===== src/rtl/spi_reg_access.sv =====
// Register-access sequencer for an ADXL345 behind a byte-level SPI master.
// Frames one host command (register write or 1..MAX_BURST byte read) into a single chip-select window.
module spi_reg_access #(
    parameter int MAX_BURST = 6,
    parameter int LEN_W     = $clog2(MAX_BURST + 1)
) (
    input  logic             clk,
    input  logic             reset,
    input  logic             cmd_valid,
    output logic             cmd_ready,
    input  logic             cmd_write,
    input  logic [5:0]       cmd_addr,
    input  logic [7:0]       cmd_wdata,
    input  logic [LEN_W-1:0] cmd_len,
    output logic [7:0]       rd_data,
    output logic             rd_valid,
    output logic             rd_last,
    output logic             done,
    output logic             busy,
    output logic             spi_tx_request,
    output logic [7:0]       spi_tx_data,
    output logic             spi_rx_request,
    input  logic [7:0]       spi_rx_data,
    input  logic             spi_rx_valid,
    input  logic             spi_ack_request,
    input  logic             spi_active
);

    typedef enum logic [2:0] {
        IDLE   = 3'd0,
        CMD    = 3'd1,
        WDATA  = 3'd2,
        RDATA  = 3'd3,
        FINISH = 3'd4
    } state_t;

    localparam logic [LEN_W-1:0] LEN_ZERO = LEN_W'(0);
    localparam logic [LEN_W-1:0] LEN_ONE  = LEN_W'(1);
    localparam logic [LEN_W-1:0] LEN_MAX  = LEN_W'(MAX_BURST);

    // Zero-length reads become single reads; oversized bursts are capped at the data block size.
    function automatic logic [LEN_W-1:0] clamp_len(input logic [LEN_W-1:0] len);
        logic [LEN_W-1:0] eff;
        if (len == LEN_ZERO) begin
            eff = LEN_ONE;
        end else if (len > LEN_MAX) begin
            eff = LEN_MAX;
        end else begin
            eff = len;
        end
        return eff;
    endfunction

    state_t           state_q, state_d;
    logic             write_q, write_d;
    logic [7:0]       wdata_q, wdata_d;
    logic [LEN_W-1:0] len_q, len_d;
    logic [LEN_W-1:0] req_left_q, req_left_d;
    logic [LEN_W-1:0] rx_left_q, rx_left_d;
    logic             cmd_ready_q, cmd_ready_d;
    logic [7:0]       rd_data_q, rd_data_d;
    logic             rd_valid_q, rd_valid_d;
    logic             rd_last_q, rd_last_d;
    logic             done_q, done_d;
    logic             busy_q, busy_d;
    logic             tx_req_q, tx_req_d;
    logic [7:0]       tx_data_q, tx_data_d;
    logic             rx_req_q, rx_req_d;

    logic             accept_s;
    logic [LEN_W-1:0] eff_len_s;

    // Next-state, request handshake and read-data path.
    always_comb begin
        state_d     = state_q;
        write_d     = write_q;
        wdata_d     = wdata_q;
        len_d       = len_q;
        req_left_d  = req_left_q;
        rx_left_d   = rx_left_q;
        rd_data_d   = rd_data_q;
        rd_valid_d  = 1'b0;
        rd_last_d   = 1'b0;
        done_d      = 1'b0;
        busy_d      = busy_q;
        tx_req_d    = tx_req_q;
        tx_data_d   = tx_data_q;
        rx_req_d    = rx_req_q;
        accept_s    = (state_q == IDLE) && cmd_valid && cmd_ready_q;
        eff_len_s   = clamp_len(cmd_len);

        case (state_q)
            IDLE: begin
                if (accept_s) begin
                    write_d   = cmd_write;
                    wdata_d   = cmd_wdata;
                    len_d     = eff_len_s;
                    tx_req_d  = 1'b1;
                    tx_data_d = {~cmd_write, (~cmd_write && (eff_len_s > LEN_ONE)), cmd_addr};
                    rx_req_d  = 1'b0;
                    busy_d    = 1'b1;
                    state_d   = CMD;
                end else begin
                    state_d = IDLE;
                end
            end
            CMD: begin
                if (spi_ack_request && write_q) begin
                    tx_data_d = wdata_q;
                    state_d   = WDATA;
                end else if (spi_ack_request) begin
                    tx_req_d   = 1'b0;
                    rx_req_d   = 1'b1;
                    req_left_d = len_q;
                    rx_left_d  = len_q;
                    state_d    = RDATA;
                end else begin
                    state_d = CMD;
                end
            end
            WDATA: begin
                if (spi_ack_request) begin
                    tx_req_d = 1'b0;
                    rx_req_d = 1'b0;
                    state_d  = FINISH;
                end else begin
                    state_d = WDATA;
                end
            end
            RDATA: begin
                if (spi_ack_request) begin
                    req_left_d = req_left_q - LEN_ONE;
                    if (req_left_q == LEN_ONE) begin
                        rx_req_d = 1'b0;
                        state_d  = FINISH;
                    end else begin
                        state_d = RDATA;
                    end
                end else begin
                    state_d = RDATA;
                end
            end
            FINISH: begin
                // Wait for the master to close chip-select and for every read byte to arrive.
                if (!spi_active && (rx_left_q == LEN_ZERO)) begin
                    done_d  = 1'b1;
                    busy_d  = 1'b0;
                    state_d = IDLE;
                end else begin
                    state_d = FINISH;
                end
            end
            default: begin
                tx_req_d = 1'b0;
                rx_req_d = 1'b0;
                busy_d   = 1'b0;
                state_d  = IDLE;
            end
        endcase

        if (busy_q && !write_q && spi_rx_valid && (rx_left_q != LEN_ZERO)) begin
            rd_data_d  = spi_rx_data;
            rd_valid_d = 1'b1;
            rd_last_d  = (rx_left_q == LEN_ONE);
            rx_left_d  = rx_left_q - LEN_ONE;
        end else begin
            rd_valid_d = 1'b0;
        end

        cmd_ready_d = (state_d == IDLE) && !spi_active;
    end

    // State and registered outputs.
    always_ff @(posedge clk or posedge reset) begin
        if (reset) begin
            state_q     <= IDLE;
            write_q     <= 1'b0;
            wdata_q     <= 8'h00;
            len_q       <= LEN_ZERO;
            req_left_q  <= LEN_ZERO;
            rx_left_q   <= LEN_ZERO;
            cmd_ready_q <= 1'b0;
            rd_data_q   <= 8'h00;
            rd_valid_q  <= 1'b0;
            rd_last_q   <= 1'b0;
            done_q      <= 1'b0;
            busy_q      <= 1'b0;
            tx_req_q    <= 1'b0;
            tx_data_q   <= 8'h00;
            rx_req_q    <= 1'b0;
        end else begin
            state_q     <= state_d;
            write_q     <= write_d;
            wdata_q     <= wdata_d;
            len_q       <= len_d;
            req_left_q  <= req_left_d;
            rx_left_q   <= rx_left_d;
            cmd_ready_q <= cmd_ready_d;
            rd_data_q   <= rd_data_d;
            rd_valid_q  <= rd_valid_d;
            rd_last_q   <= rd_last_d;
            done_q      <= done_d;
            busy_q      <= busy_d;
            tx_req_q    <= tx_req_d;
            tx_data_q   <= tx_data_d;
            rx_req_q    <= rx_req_d;
        end
    end

    assign cmd_ready      = cmd_ready_q;
    assign rd_data        = rd_data_q;
    assign rd_valid       = rd_valid_q;
    assign rd_last        = rd_last_q;
    assign done           = done_q;
    assign busy           = busy_q;
    assign spi_tx_request = tx_req_q;
    assign spi_tx_data    = tx_data_q;
    assign spi_rx_request = rx_req_q;

endmodule


===== config.mk =====
export PLATFORM = ihp-sg13g2
export DESIGN_NAME = spi_reg_access
export DESIGN_NICKNAME = d
export VERILOG_FILES = /design/src/rtl/spi_reg_access.sv
export SDC_FILE = /design/constraint.sdc
export NUM_CORES = 1
export LEC_CHECK = 0
export ABC_AREA = 1
export BUFFER_PORTS_ARGS = -buffer_cell sg13g2_buf_2
export CORE_AREA = 30 30 112 115
export CTS_CLUSTER_SIZE = 8
export DETAILED_ROUTE_END_ITERATION = 6
export DIE_AREA = 0 0 142 145
export PLACE_DENSITY = 0.92
export SLEW_MARGIN = 10
export SYNTH_ARGS = -nofsm -noshare
export SYNTH_HDL_FRONTEND = slang
export SYNTH_SLANG_ARGS = --single-unit

===== constraint.sdc =====
create_clock -name clk -period 1.65 [get_ports clk]
set_input_delay 0.165 -clock clk [delete_from_list [all_inputs] [get_ports clk]]
set_output_delay 0.165 -clock clk [all_outputs]
set_load 0.05 [all_outputs]

==> metrics, run 1 <==
Critical R2R Launch state_q[2]; unrepaired setup endpoints after global routing no; clk_skew 3.824 ps; Ant. Diodes 0; Critical Path RT 1750 ps; CP max FO 8; Post-CTS Resized 0; cell count after synthesis 236; syn avg cell area 16.05 um2; routed vias approximately 1,700; Power, Total 3970 uW; Hold Path Origin cmd_wdata[6]; Tot GR Track Use 0.05090; # IOs 55; startpoint types register; clock sink count 44; Main synth FF type dfrbpq_1; sequential share of power 0.563; initial antenna violation count 0; PwrDens 892.6 nW/um2; GRT overflow 0; Switching Share 0.3195; maximum clock path buffer count 2; sw power 1268 uW; Synth Net Count approximately 270; Post-Syn Area 3788 um2; Fillers ~350; clk slew on worst S/H paths 40 ps; Unique masters post-synth 25; layout cell share with drive strength beyond 1 0.2219; row count 22; CP startpoint state_q[2]; Clock power frac 0.110; hpwl dp 6223 um; vias in the first global route 1,758; FMAX 799.3 MHz; Starting Density 0.5583; count leader, synth dfrbpq_1; drt via density 5.624; final instance area 4447 um2; Tap Cells 0; worst min path class primary input to register; Worst-Skew Late Latency 230 ps; 1st-pass router iterations 4; top cells by area, synth dfrbpq_1 57%, nand2_1 8.2%, nor2_1 5.9%, o21ai_1 5.3%, a21oi_1 5.0%; Seq cells post-synth 44; CP Class register to register; Port Buffers 54; worst vdd ir 8.019 mV; Worst Hold Slack 104.2 ps; H-tree levels 3; status finished clean; top-area cell type share of the netlist area 0.5690; pin count of the biggest net entering global routing 9; Hold Fails Final Rpt 0; register area share after synthesis 0.5690; total CTS buffers 9; WL final roughly 7600 um; CTS tree built; final worst-path cycle share 0.7582; Pleak 0.1680 uW; leading area contributor after synthesis dfrbpq_1; Placement Cell Area 4295 um2; setup_tns 0 ps; DRC viols 0; first-pass GRT wire length 11,640 um; Routability Congestion ~0.54; die area 20,590 um2; number of setup buffers added after CTS 0; slew margin rel. 0.8730; Internal between 2000 and 3000 uW; Final #Nets about 340; Synth-to-Final Area Change 17.38%; Die Span Y 145 um; Post-DRT Antenna Nets 0; core area 6786 um2; Worst Max-Slew Pin Slew ~320 ps; final count of negative-setup-slack endpoints 0; CP Data Arrival Time 1350 ps; maxcap violations 0; WL/cell 24.32 um; Die X-Extent 142 um; Commonest cells post-synth 44 x dfrbpq_1, 43 x nand2_1, 31 x nor2_1; CP Capture Type register; # hold bufs at CTS 0; warnings from Yosys 1; 1st-iter DRT viols roughly 130; Combinational Power Share 0.327; Final Max Tran Viols 0; pins over their fanout limit 0; CTS Root Cell buf_4; fin crit period 1251 ps
-- cell families (layout without fill, tap and decap cells) --
family                    after synthesis  in the layout  synth area share
buffers and inverters                  39            114           0.07136
and+or+nand+nor                        98             98            0.2031
muxes                                   9              9           0.04310
DFF                                    44             44            0.5690
AOI/OAI and AO/OA                      44             44            0.1058
xor gates and xnor gates                2              2          0.007663
-- registers in the layout, indices dropped and copies added (netlist names) --
name / count
spi_tx_request: 1
spi_rx_request: 1
rd_data: 8
write_q: 1
done: 1
rd_last: 1
wdata_q: 8
rd_valid: 1
busy: 1
req_left_q: 3
rx_left_q: 3
spi_tx_data: 8
len_q: 3
cmd_ready: 1
state_q: 3
-- path summary, 6_finish.rpt --
kind                            cells past startpoint  slack [ps]              to
worst max-delay path                                8         400  spi_tx_data[0]
worst min register to register                      2         290  spi_rx_request
worst min-delay path                                3         100      wdata_q[6]
min in group asynchronous                           2         180  spi_tx_data[6]
worst max register to register                      8         400  spi_tx_data[0]
max in group asynchronous                           4         910      wdata_q[4]
-- metrics by stage --
step | setup WS [ps] | utilization | cells
3_3_place_gp | 530.3 | 0.6329 | 298
3_5_place_dp | 437.2 | 0.6329 | 298
2_1_floorplan | 509.4 | - | 236
5_1_grt | 338.6 | 0.6553 | 311
4_1_cts | 421.2 | 0.6553 | 311
6_report | 398.9 | 0.6553 | 311
-- critical path, stage by stage, from the launching register on --
cell and delay (ps):
dfrbpq_1 220, nor2_2 90, nand2_2 80, nor2_2 170, inv_2 80, o21ai_1 150
buf_1 210, nor2_1 60, a21oi_1 70
-- power groups by stage --
| stage | logic [uW] | registers [uW] | clock network, uW |
|---|---|---|---|
| global placement | 1270 | 2240 | 0 |
| detailed placement | 1310 | 2250 | 0 |
| finish | 1300 | 2240 | 438 |
| floorplan | 619 | 2560 | 0 |
| CTS | 1310 | 2240 | 451 |
| global route | 1420 | 2270 | 485 |
-- routing by layer --
metal	wire [um]	vias up	global-route usage
Metal4	131	0	0
Metal1	-	937	-
Metal2	3969	770	0.1248
Metal3	3462	42	0.08268
Metal5	0	-	0
-- placed cells by master (no fill, tap or decap), types with 9 or more instances in the layout --
master    synthesis  layout
o21ai_1          22      22
nand2_1          43      43
mux2_1            9       9
a21oi_1          21      21
buf_4             1       9
nand3_1           9       9
dfrbpq_1         44      44
nor2_1           31      31
inv_1            30      34
buf_1             3      15
buf_2             1      54
-- cell type report --
cell class                 instances  area (um2)  area share
inverter                          32       177.8     0.03998
sequential                        44        2156      0.4847
timing repair buffer              69       598.8      0.1346
clock buffer                       9       130.6     0.02938
clock inverter                     4       21.77    0.004896
multi-input combinational        153        1363      0.3064
Note: power is estimated with default switching activity, not from simulation.
==> run 2, diff against run 1 <==
CORE_AREA = 30 30 116 119   (was 30 30 112 115)
DIE_AREA = 0 0 146 149   (was 0 0 142 145)
PLACE_DENSITY = 0.85   (was 0.92)
clock period = 1.2 ns   (was 1.65 ns; I/O delays follow)
==> run 2 against run 1 <==
  * Die area increased by 5.7%
  * Sequential share of layout area decreased by 0.61 points
  * Final area is 1.3% higher
  * Clock skew barely moved
  * First-iteration DRC count shrank 16%
  * Power grew 37%
  * Flip-flop and latch count unchanged
  * Clock power up 35%
  * Utilization shrank 4.9 points
  * Maximum frequency up 14%
  * Cell count is 1.3% higher
  * Critical path type unchanged
  * Largest power group unchanged
  * Highest routed layer unchanged
==> metrics, run 2 (same netlist as run 1, synthesis figures left out) <==
status finished clean (unchanged); hpwl dp 6363 um (was 6223 um); commonest non-fill, non-tap cell in the layout buf_2 (unchanged); Metal3 WL 3326 um (was 3462 um); Die X-Extent 146 um (was 142 um); layout cell share with drive strength beyond 1 0.2349 (was 0.2219); initial antenna violation count 0 (unchanged); pins over their fanout limit 0 (unchanged); core area 7428 um2 (was 6786 um2); worst vdd ir 12.62 mV (was 8.019 mV); CTS Root Cell buf_4 (unchanged); Worst Max-Slew Pin Slew 231.5 ps (was 318.4 ps); final count of negative-setup-slack endpoints 0 (unchanged); Multi-input gate area 1368 um2 (was 1363 um2); Pleak 0.2026 uW (was 0.1680 uW); 1st-iter DRT viols 113 (was 134); PwrDens 1209 nW/um2 (was 892.6 nW/um2); slew margin rel. 0.9077 (was 0.8730); unrepaired setup endpoints after global routing no (unchanged); CP cell instances nor2_2 > nand2_2 > nor2_2 > buf_1 > buf_1 > nand3_1 > o21ai_1 (was nor2_2 > nand2_2 > nor2_2 > inv_2 > o21ai_1 > buf_1 > nor2_1 > a21oi_1); CP startpoint state_q[2] (unchanged); Placement Cell Area 4344 um2 (was 4295 um2); WL final 7512 um (was 7564 um); vias in the first global route 1,750 (was 1,758); total CTS buffers 9 (unchanged); Worst path max stage delay 210 ps (was 220 ps); drt via density 5.495 (was 5.624); Post-DRT Antenna Nets 0 (unchanged); GRT overflow 0 (unchanged); CTS tree built (unchanged); H-tree levels 3 (unchanged); Tot GR Track Use 0.04754 (was 0.05090); clock sink count 44 (unchanged); pin count of the biggest net entering global routing 9 (unchanged); row count 23 (was 22); sequential cell area 2156 um2 (unchanged); Tap Cells 0 (unchanged); slowest CP cell dfrbpq_1 (unchanged); routed vias 1,731 (was 1,749); R2R setup slack 100 ps (was 400 ps); maximum clock path buffer count 2 (unchanged); first-pass GRT wire length 11,310 um (was 11,640 um); CP Data Arrival Time 1190 ps (was 1350 ps); number of setup buffers added after CTS 0 (unchanged); Critical R2R Launch state_q[2] (unchanged); hold depth 3 (unchanged); Power, Total 5443 uW (was 3970 uW); dpl cells 302 (was 298); Final Max Tran Viols 0 (unchanged); 1st-pass router iterations 4 (unchanged); WL/cell 23.85 um (was 24.32 um); CP Capture Type register (unchanged); Die Span Y 149 um (was 145 um); Metal2 Routed Length 4019 um (was 3969 um); Synth-to-Final Area Change 18.87% (was 17.38%); Critical Path RT 1290 ps (was 1750 ps); Finished Layout Cells 315 (was 311); Ant. Diodes 0 (unchanged); Hold Fails Final Rpt 0 (unchanged); reg2reg end len_q[0] (was spi_tx_data[0]); worst min path class primary input to register (unchanged); worst path bufs/invs 2 (unchanged); Worst-Skew Late Latency 220 ps (was 230 ps); setup_tns 0 ps (unchanged); # IOs 55 (unchanged); final core occ 0.6063 (was 0.6553); Hold EP wdata_q[7] (was wdata_q[6]); DR WL Metal4 166 um (was 131 um); fin crit period 1098 ps (was 1251 ps); die area 21,750 um2 (was 20,590 um2); CP max FO 8 (unchanged); most frequent cells in the layout 57 x buf_2, 44 x dfrbpq_1, 43 x nand2_1, 34 x inv_1, 31 x nor2_1 (was 54 x buf_2, 44 x dfrbpq_1, 43 x nand2_1, 34 x inv_1, 31 x nor2_1); Starting Density 0.5100 (was 0.5583); R2R cell count 7 (was 8); Port Buffers 54 (unchanged); CP Class register to register (unchanged); Hold Path Origin cmd_wdata[7] (was cmd_wdata[6]); Top delay family on crit path buffers and inverters (was simple AND/OR/NAND/NOR gates); maxcap violations 0 (unchanged); final instance area 4503 um2 (was 4447 um2); Routability Congestion 0.5342 (was 0.5359); DRC viols 0 (unchanged); startpoint types register (unchanged); FMAX 911.1 MHz (was 799.3 MHz); Final #Nets 345 (was 341); Fillers 416 (was 354); clk slew on worst S/H paths 40 ps (about the same); final worst-path cycle share 0.9146 (was 0.7582); clk_skew 3.789 ps (was 3.824 ps)
## run 2: cell count changes in the layout (fill, tap and decap cells not counted), sizes merged
cell  delta
buf      +4
## run 2: area by class of cell
class	count	share of cell area
sequential	44	0.4786
multi-input combinational	153	0.3038
timing repair buffer	73	0.1442
inverter	32	0.03948
clock buffer	9	0.02901
clock inverter	4	0.004835
## run 2: worst max-delay path by stage
stage                endpoint  slack [ps]  depth (start not counted)
2_1_floorplan            busy         100                          1
3_3_place_gp       rd_data[1]         140                          5
3_5_place_dp       rd_data[5]         100                          5
4_1_cts            rd_data[5]          90                          5
5_1_grt        spi_tx_data[2]          10                          6
6_report             len_q[0]         100                          7
## run 2: through the flow
| stage | setup slack (ps) | hold slack (ps) |
|---|---|---|
| after floorplan | 104.4 | 219.4 |
| after global placement | 138.9 | 281.5 |
| after detailed placement | 101.7 | 290.2 |
| after CTS | 85.95 | 49.92 |
| after global routing | 13.82 | 44.83 |
| final | 102.4 | 60.05 |
## run 2: tightest hold or removal path: stages
cell	delay [ps]
buf_2	60
nand2_1	40
o21ai_1	40
## run 2: what timing repair did
action                     4_1_cts  5_1_grt
setup endpoints to repair        0        3
hold endpoints to repair         0        0
resized for setup                0        2
hold buffers                     0        0
## run 2: metal layers
metal | vias to the layer above | GRT usage | part of all wire
Metal5 | - | 0 | 0
Metal4 | 0 | 0 | 0.022
Metal2 | 756 | 0.1204 | 0.54
Metal1 | 942 | - | -
Metal3 | 33 | 0.07530 | 0.44
## run 2: report_power, final
group | switching (uW) | total (uW) | internal (uW)
clock network | 307 | 592 | 285
registers | 229 | 3060 | 2830
logic | 1180 | 1790 | 608
total | 1720 | 5440 | 3730
==> run 3, diff against run 2 <==
ABC_AREA = 0   (was 1)
==> run 3 against run 2 <==
  * Wire length is 1.0% lower
  * Power is 8.5% higher
  * Largest power group unchanged
  * Clock power barely moved
  * Highest routed layer unchanged
  * Clock skew is 1.8 ps higher
  * Final area fell by 0.32%
  * First-iteration DRC count down 34%
  * Global-route usage shrank 0.14 points
  * Setup slack worse by 46 ps
==> metrics, run 3 <==
WL final 7437 um (was 7512 um); Worst path max stage delay 230 ps (was 210 ps); Post-DRT Antenna Nets 0 (unchanged); GRT overflow 0 (unchanged); count leader, synth dfrbpq_1 (unchanged); die area 21,750 um2 (unchanged); sw power 1803 uW (was 1716 uW); Multi-input gate area 1419 um2 (was 1368 um2); Die Span Y 149 um (unchanged); CP Class register to register (unchanged); Port Buffers 54 (unchanged); DR WL Metal4 169 um (was 166 um); Hold Fails Final Rpt 0 (unchanged); CP Data Arrival Time 1250 ps (was 1190 ps); first-pass GRT wire length 10,790 um (was 11,310 um); Pleak 0.2129 uW (was 0.2026 uW); routed vias 1,539 (was 1,731); syn avg cell area 20.97 um2 (was 16.05 um2); Die X-Extent 146 um (unchanged); unrepaired setup endpoints after global routing yes (was no); startpoint types register (unchanged); DRC viols 0 (unchanged); slew margin rel. 0.9200 (was 0.9077); Commonest cells post-synth 44 x dfrbpq_1, 26 x mux2_1, 18 x o21ai_1 (was 44 x dfrbpq_1, 43 x nand2_1, 31 x nor2_1); maxcap violations 0 (unchanged); final core occ 0.6043 (was 0.6063); post-synthesis simple-gate area fraction 0.1127 (was 0.2031); 1st-pass router iterations 4 (unchanged); CP cell instances buf_1 > nand3b_1 > buf_1 > nor2_1 > a221oi_1 > a21oi_1 (was nor2_2 > nand2_2 > nor2_2 > buf_1 > buf_1 > nand3_1 > o21ai_1); Worst Max-Slew Pin Slew 200.6 ps (was 231.5 ps); fin crit period 1144 ps (was 1098 ps); register area share after synthesis 0.5649 (was 0.5690); clock sink count 44 (unchanged); Fillers 379 (was 416); sequential share of power 0.541 (was 0.563); Ant. Diodes 0 (unchanged); Main synth FF type dfrbpq_1 (unchanged); top cells by area, synth dfrbpq_1 56%, mux2_1 12%, o21ai_1 4.3%, mux2_2 4.2%, a21oi_1 1.9% (was dfrbpq_1 57%, nand2_1 8.2%, nor2_1 5.9%, o21ai_1 5.3%, a21oi_1 5.0%); initial antenna violation count 0 (unchanged); Metal2 Routed Length 4279 um (was 4019 um); sequential cell area 2156 um2 (unchanged); Routability Congestion 0.5231 (was 0.5342); warnings from Yosys 1 (unchanged); Post-Syn Area 3816 um2 (was 3788 um2); Synth Net Count 214 (was 268); row count 23 (unchanged); worst min path class primary input to register (unchanged); status finished clean (unchanged); Worst Hold Slack 32.76 ps (was 60.05 ps); Tot GR Track Use 0.04613 (was 0.04754); CP Capture Type register (unchanged); pins over their fanout limit 0 (unchanged); hpwl dp 6145 um (was 6363 um); post-synthesis xor/xnor area fraction 0 (was 0.007663); Unique masters post-synth 29 (was 25); largest family of logic cells by synthesized area multiplexers (was simple AND/OR/NAND/NOR gates); setup_tns 0 ps (unchanged); layout cell share with drive strength beyond 1 0.3282 (was 0.2349); Combinational Power Share 0.359 (was 0.329); most frequent cells in the layout 58 x buf_2, 44 x dfrbpq_1, 26 x mux2_1, 18 x o21ai_1, 17 x inv_1 (was 57 x buf_2, 44 x dfrbpq_1, 43 x nand2_1, 34 x inv_1, 31 x nor2_1); PwrDens 1315 nW/um2 (was 1209 nW/um2); worst path bufs/invs 2 (unchanged); leading area contributor after synthesis dfrbpq_1 (unchanged); Synth-to-Final Area Change 17.64% (was 18.87%); CP dominant cell by count buf_1; post-synthesis compound-gate area fraction 0.09316 (was 0.1058); Starting Density 0.5137 (was 0.5100); worst vdd ir 6.704 mV (was 12.62 mV); top-area cell type share of the netlist area 0.5649 (was 0.5690); Worst-Skew Late Latency 230 ps (was 220 ps); Top delay family on crit path buffers and inverters (unchanged); Switching Share 0.3054 (was 0.3153); Critical Path RT 1310 ps (was 1290 ps); core area 7428 um2 (unchanged); final count of negative-setup-slack endpoints 0 (unchanged); Internal 4100 uW (was 3727 uW); CP max FO 8 (unchanged); clk slew on worst S/H paths 50 ps (was 40 ps); Metal3 WL 2988 um (was 3326 um); # IOs 55 (unchanged); pin count of the biggest net entering global routing 9 (unchanged); Seq cells post-synth 44 (unchanged); final worst-path cycle share 0.9533 (was 0.9146); CTS Root Cell buf_4 (unchanged); CTS tree built (unchanged); Tap Cells 0 (unchanged); H-tree levels 3 (unchanged); 1st-iter DRT viols 75 (was 113); total CTS buffers 9 (unchanged); vias in the first global route 1,522 (was 1,750); post-synthesis mux area share 0.1655 (was 0.04310); Clock power frac 0.101 (was 0.109); drt via density 5.874 (was 5.495); slowest CP cell dfrbpq_1 (unchanged); Power, Total 5904 uW (was 5443 uW); maximum clock path buffer count 2 (unchanged); Final Max Tran Viols 0 (unchanged); cell count after synthesis 182 (was 236); commonest non-fill, non-tap cell in the layout buf_2 (unchanged); clk_skew 5.574 ps (was 3.789 ps); WL/cell 28.39 um (was 23.85 um); Final #Nets 292 (was 345); FMAX 874.1 MHz (was 911.1 MHz)
-- run 3: power groups by stage --
| stage | Combinational, uW | Clock, uW | Sequential [uW] |
|---|---|---|---|
| floorplan | 1110 | 0 | 3690 |
| global placement | 2050 | 0 | 3190 |
| detailed placement | 2100 | 0 | 3220 |
| CTS | 2100 | 609 | 3200 |
| global route | 2260 | 660 | 3250 |
| finish | 2120 | 594 | 3190 |
-- run 3: worst register-to-register path, stage by stage (launching register included) --
cell and delay, ps:
dfrbpq_1 230, buf_1 140, nand3b_1 110, buf_1 160, nor2_1 180, a221oi_1 130
a21oi_1 80
-- run 3: area by class of cell --
cell class	count	area share
Clock buffer	9	0.02910
Clock inverter	4	0.004850
Inverter	15	0.01981
Multi-Input combinational cell	116	0.3161
Sequential cell	44	0.4802
Timing Repair Buffer	74	0.1500
-- run 3: through the flow --
stage	instances	area (um2)	setup slack, ps
after floorplan	182	3816	104.4
final	262	4489	56.02
after detailed placement	248	4311	77.17
after global routing	262	4489	-28.45
after CTS	261	4463	61.76
after global placement	248	4311	115.8
-- run 3: path summary, 6_finish.rpt --
kind / startpoint / slack (ps) / cells past startpoint / end
min reg2reg: rd_data[7] / 320 / 1 / rd_data[7]
min: spi_active / 30 / 2 / cmd_ready
max in group asynchronous: reset / 660 / 4 / rd_valid
min in group asynchronous: reset / 250 / 2 / spi_tx_data[2]
max reg2reg: state_q[0] / 60 / 6 / rx_left_q[0]
max: state_q[0] / 60 / 6 / rx_left_q[0]
-- run 3: per-layer routing --
metal | vias up | GRT usage | share of wire
Metal5 | - | 0 | 0
Metal4 | 0 | 0 | 0.023
Metal3 | 40 | 0.06571 | 0.40
Metal2 | 670 | 0.1266 | 0.58
Metal1 | 829 | - | -
-- run 3: what timing repair did --
item / 4_1_cts / 5_1_grt
resized for setup: 0 / 1
hold buffers: 0 / 0
endpoints found under the setup margin: 0 / 11
setup buffers: 0 / 1
-- run 3: cells by family (layout without fill, tap and decap cells) --
family / after synthesis / after routing
mux: 34 / 34
buf+inv: 22 / 102
compound gates: 36 / 36
simple gates: 46 / 46
flops: 44 / 44
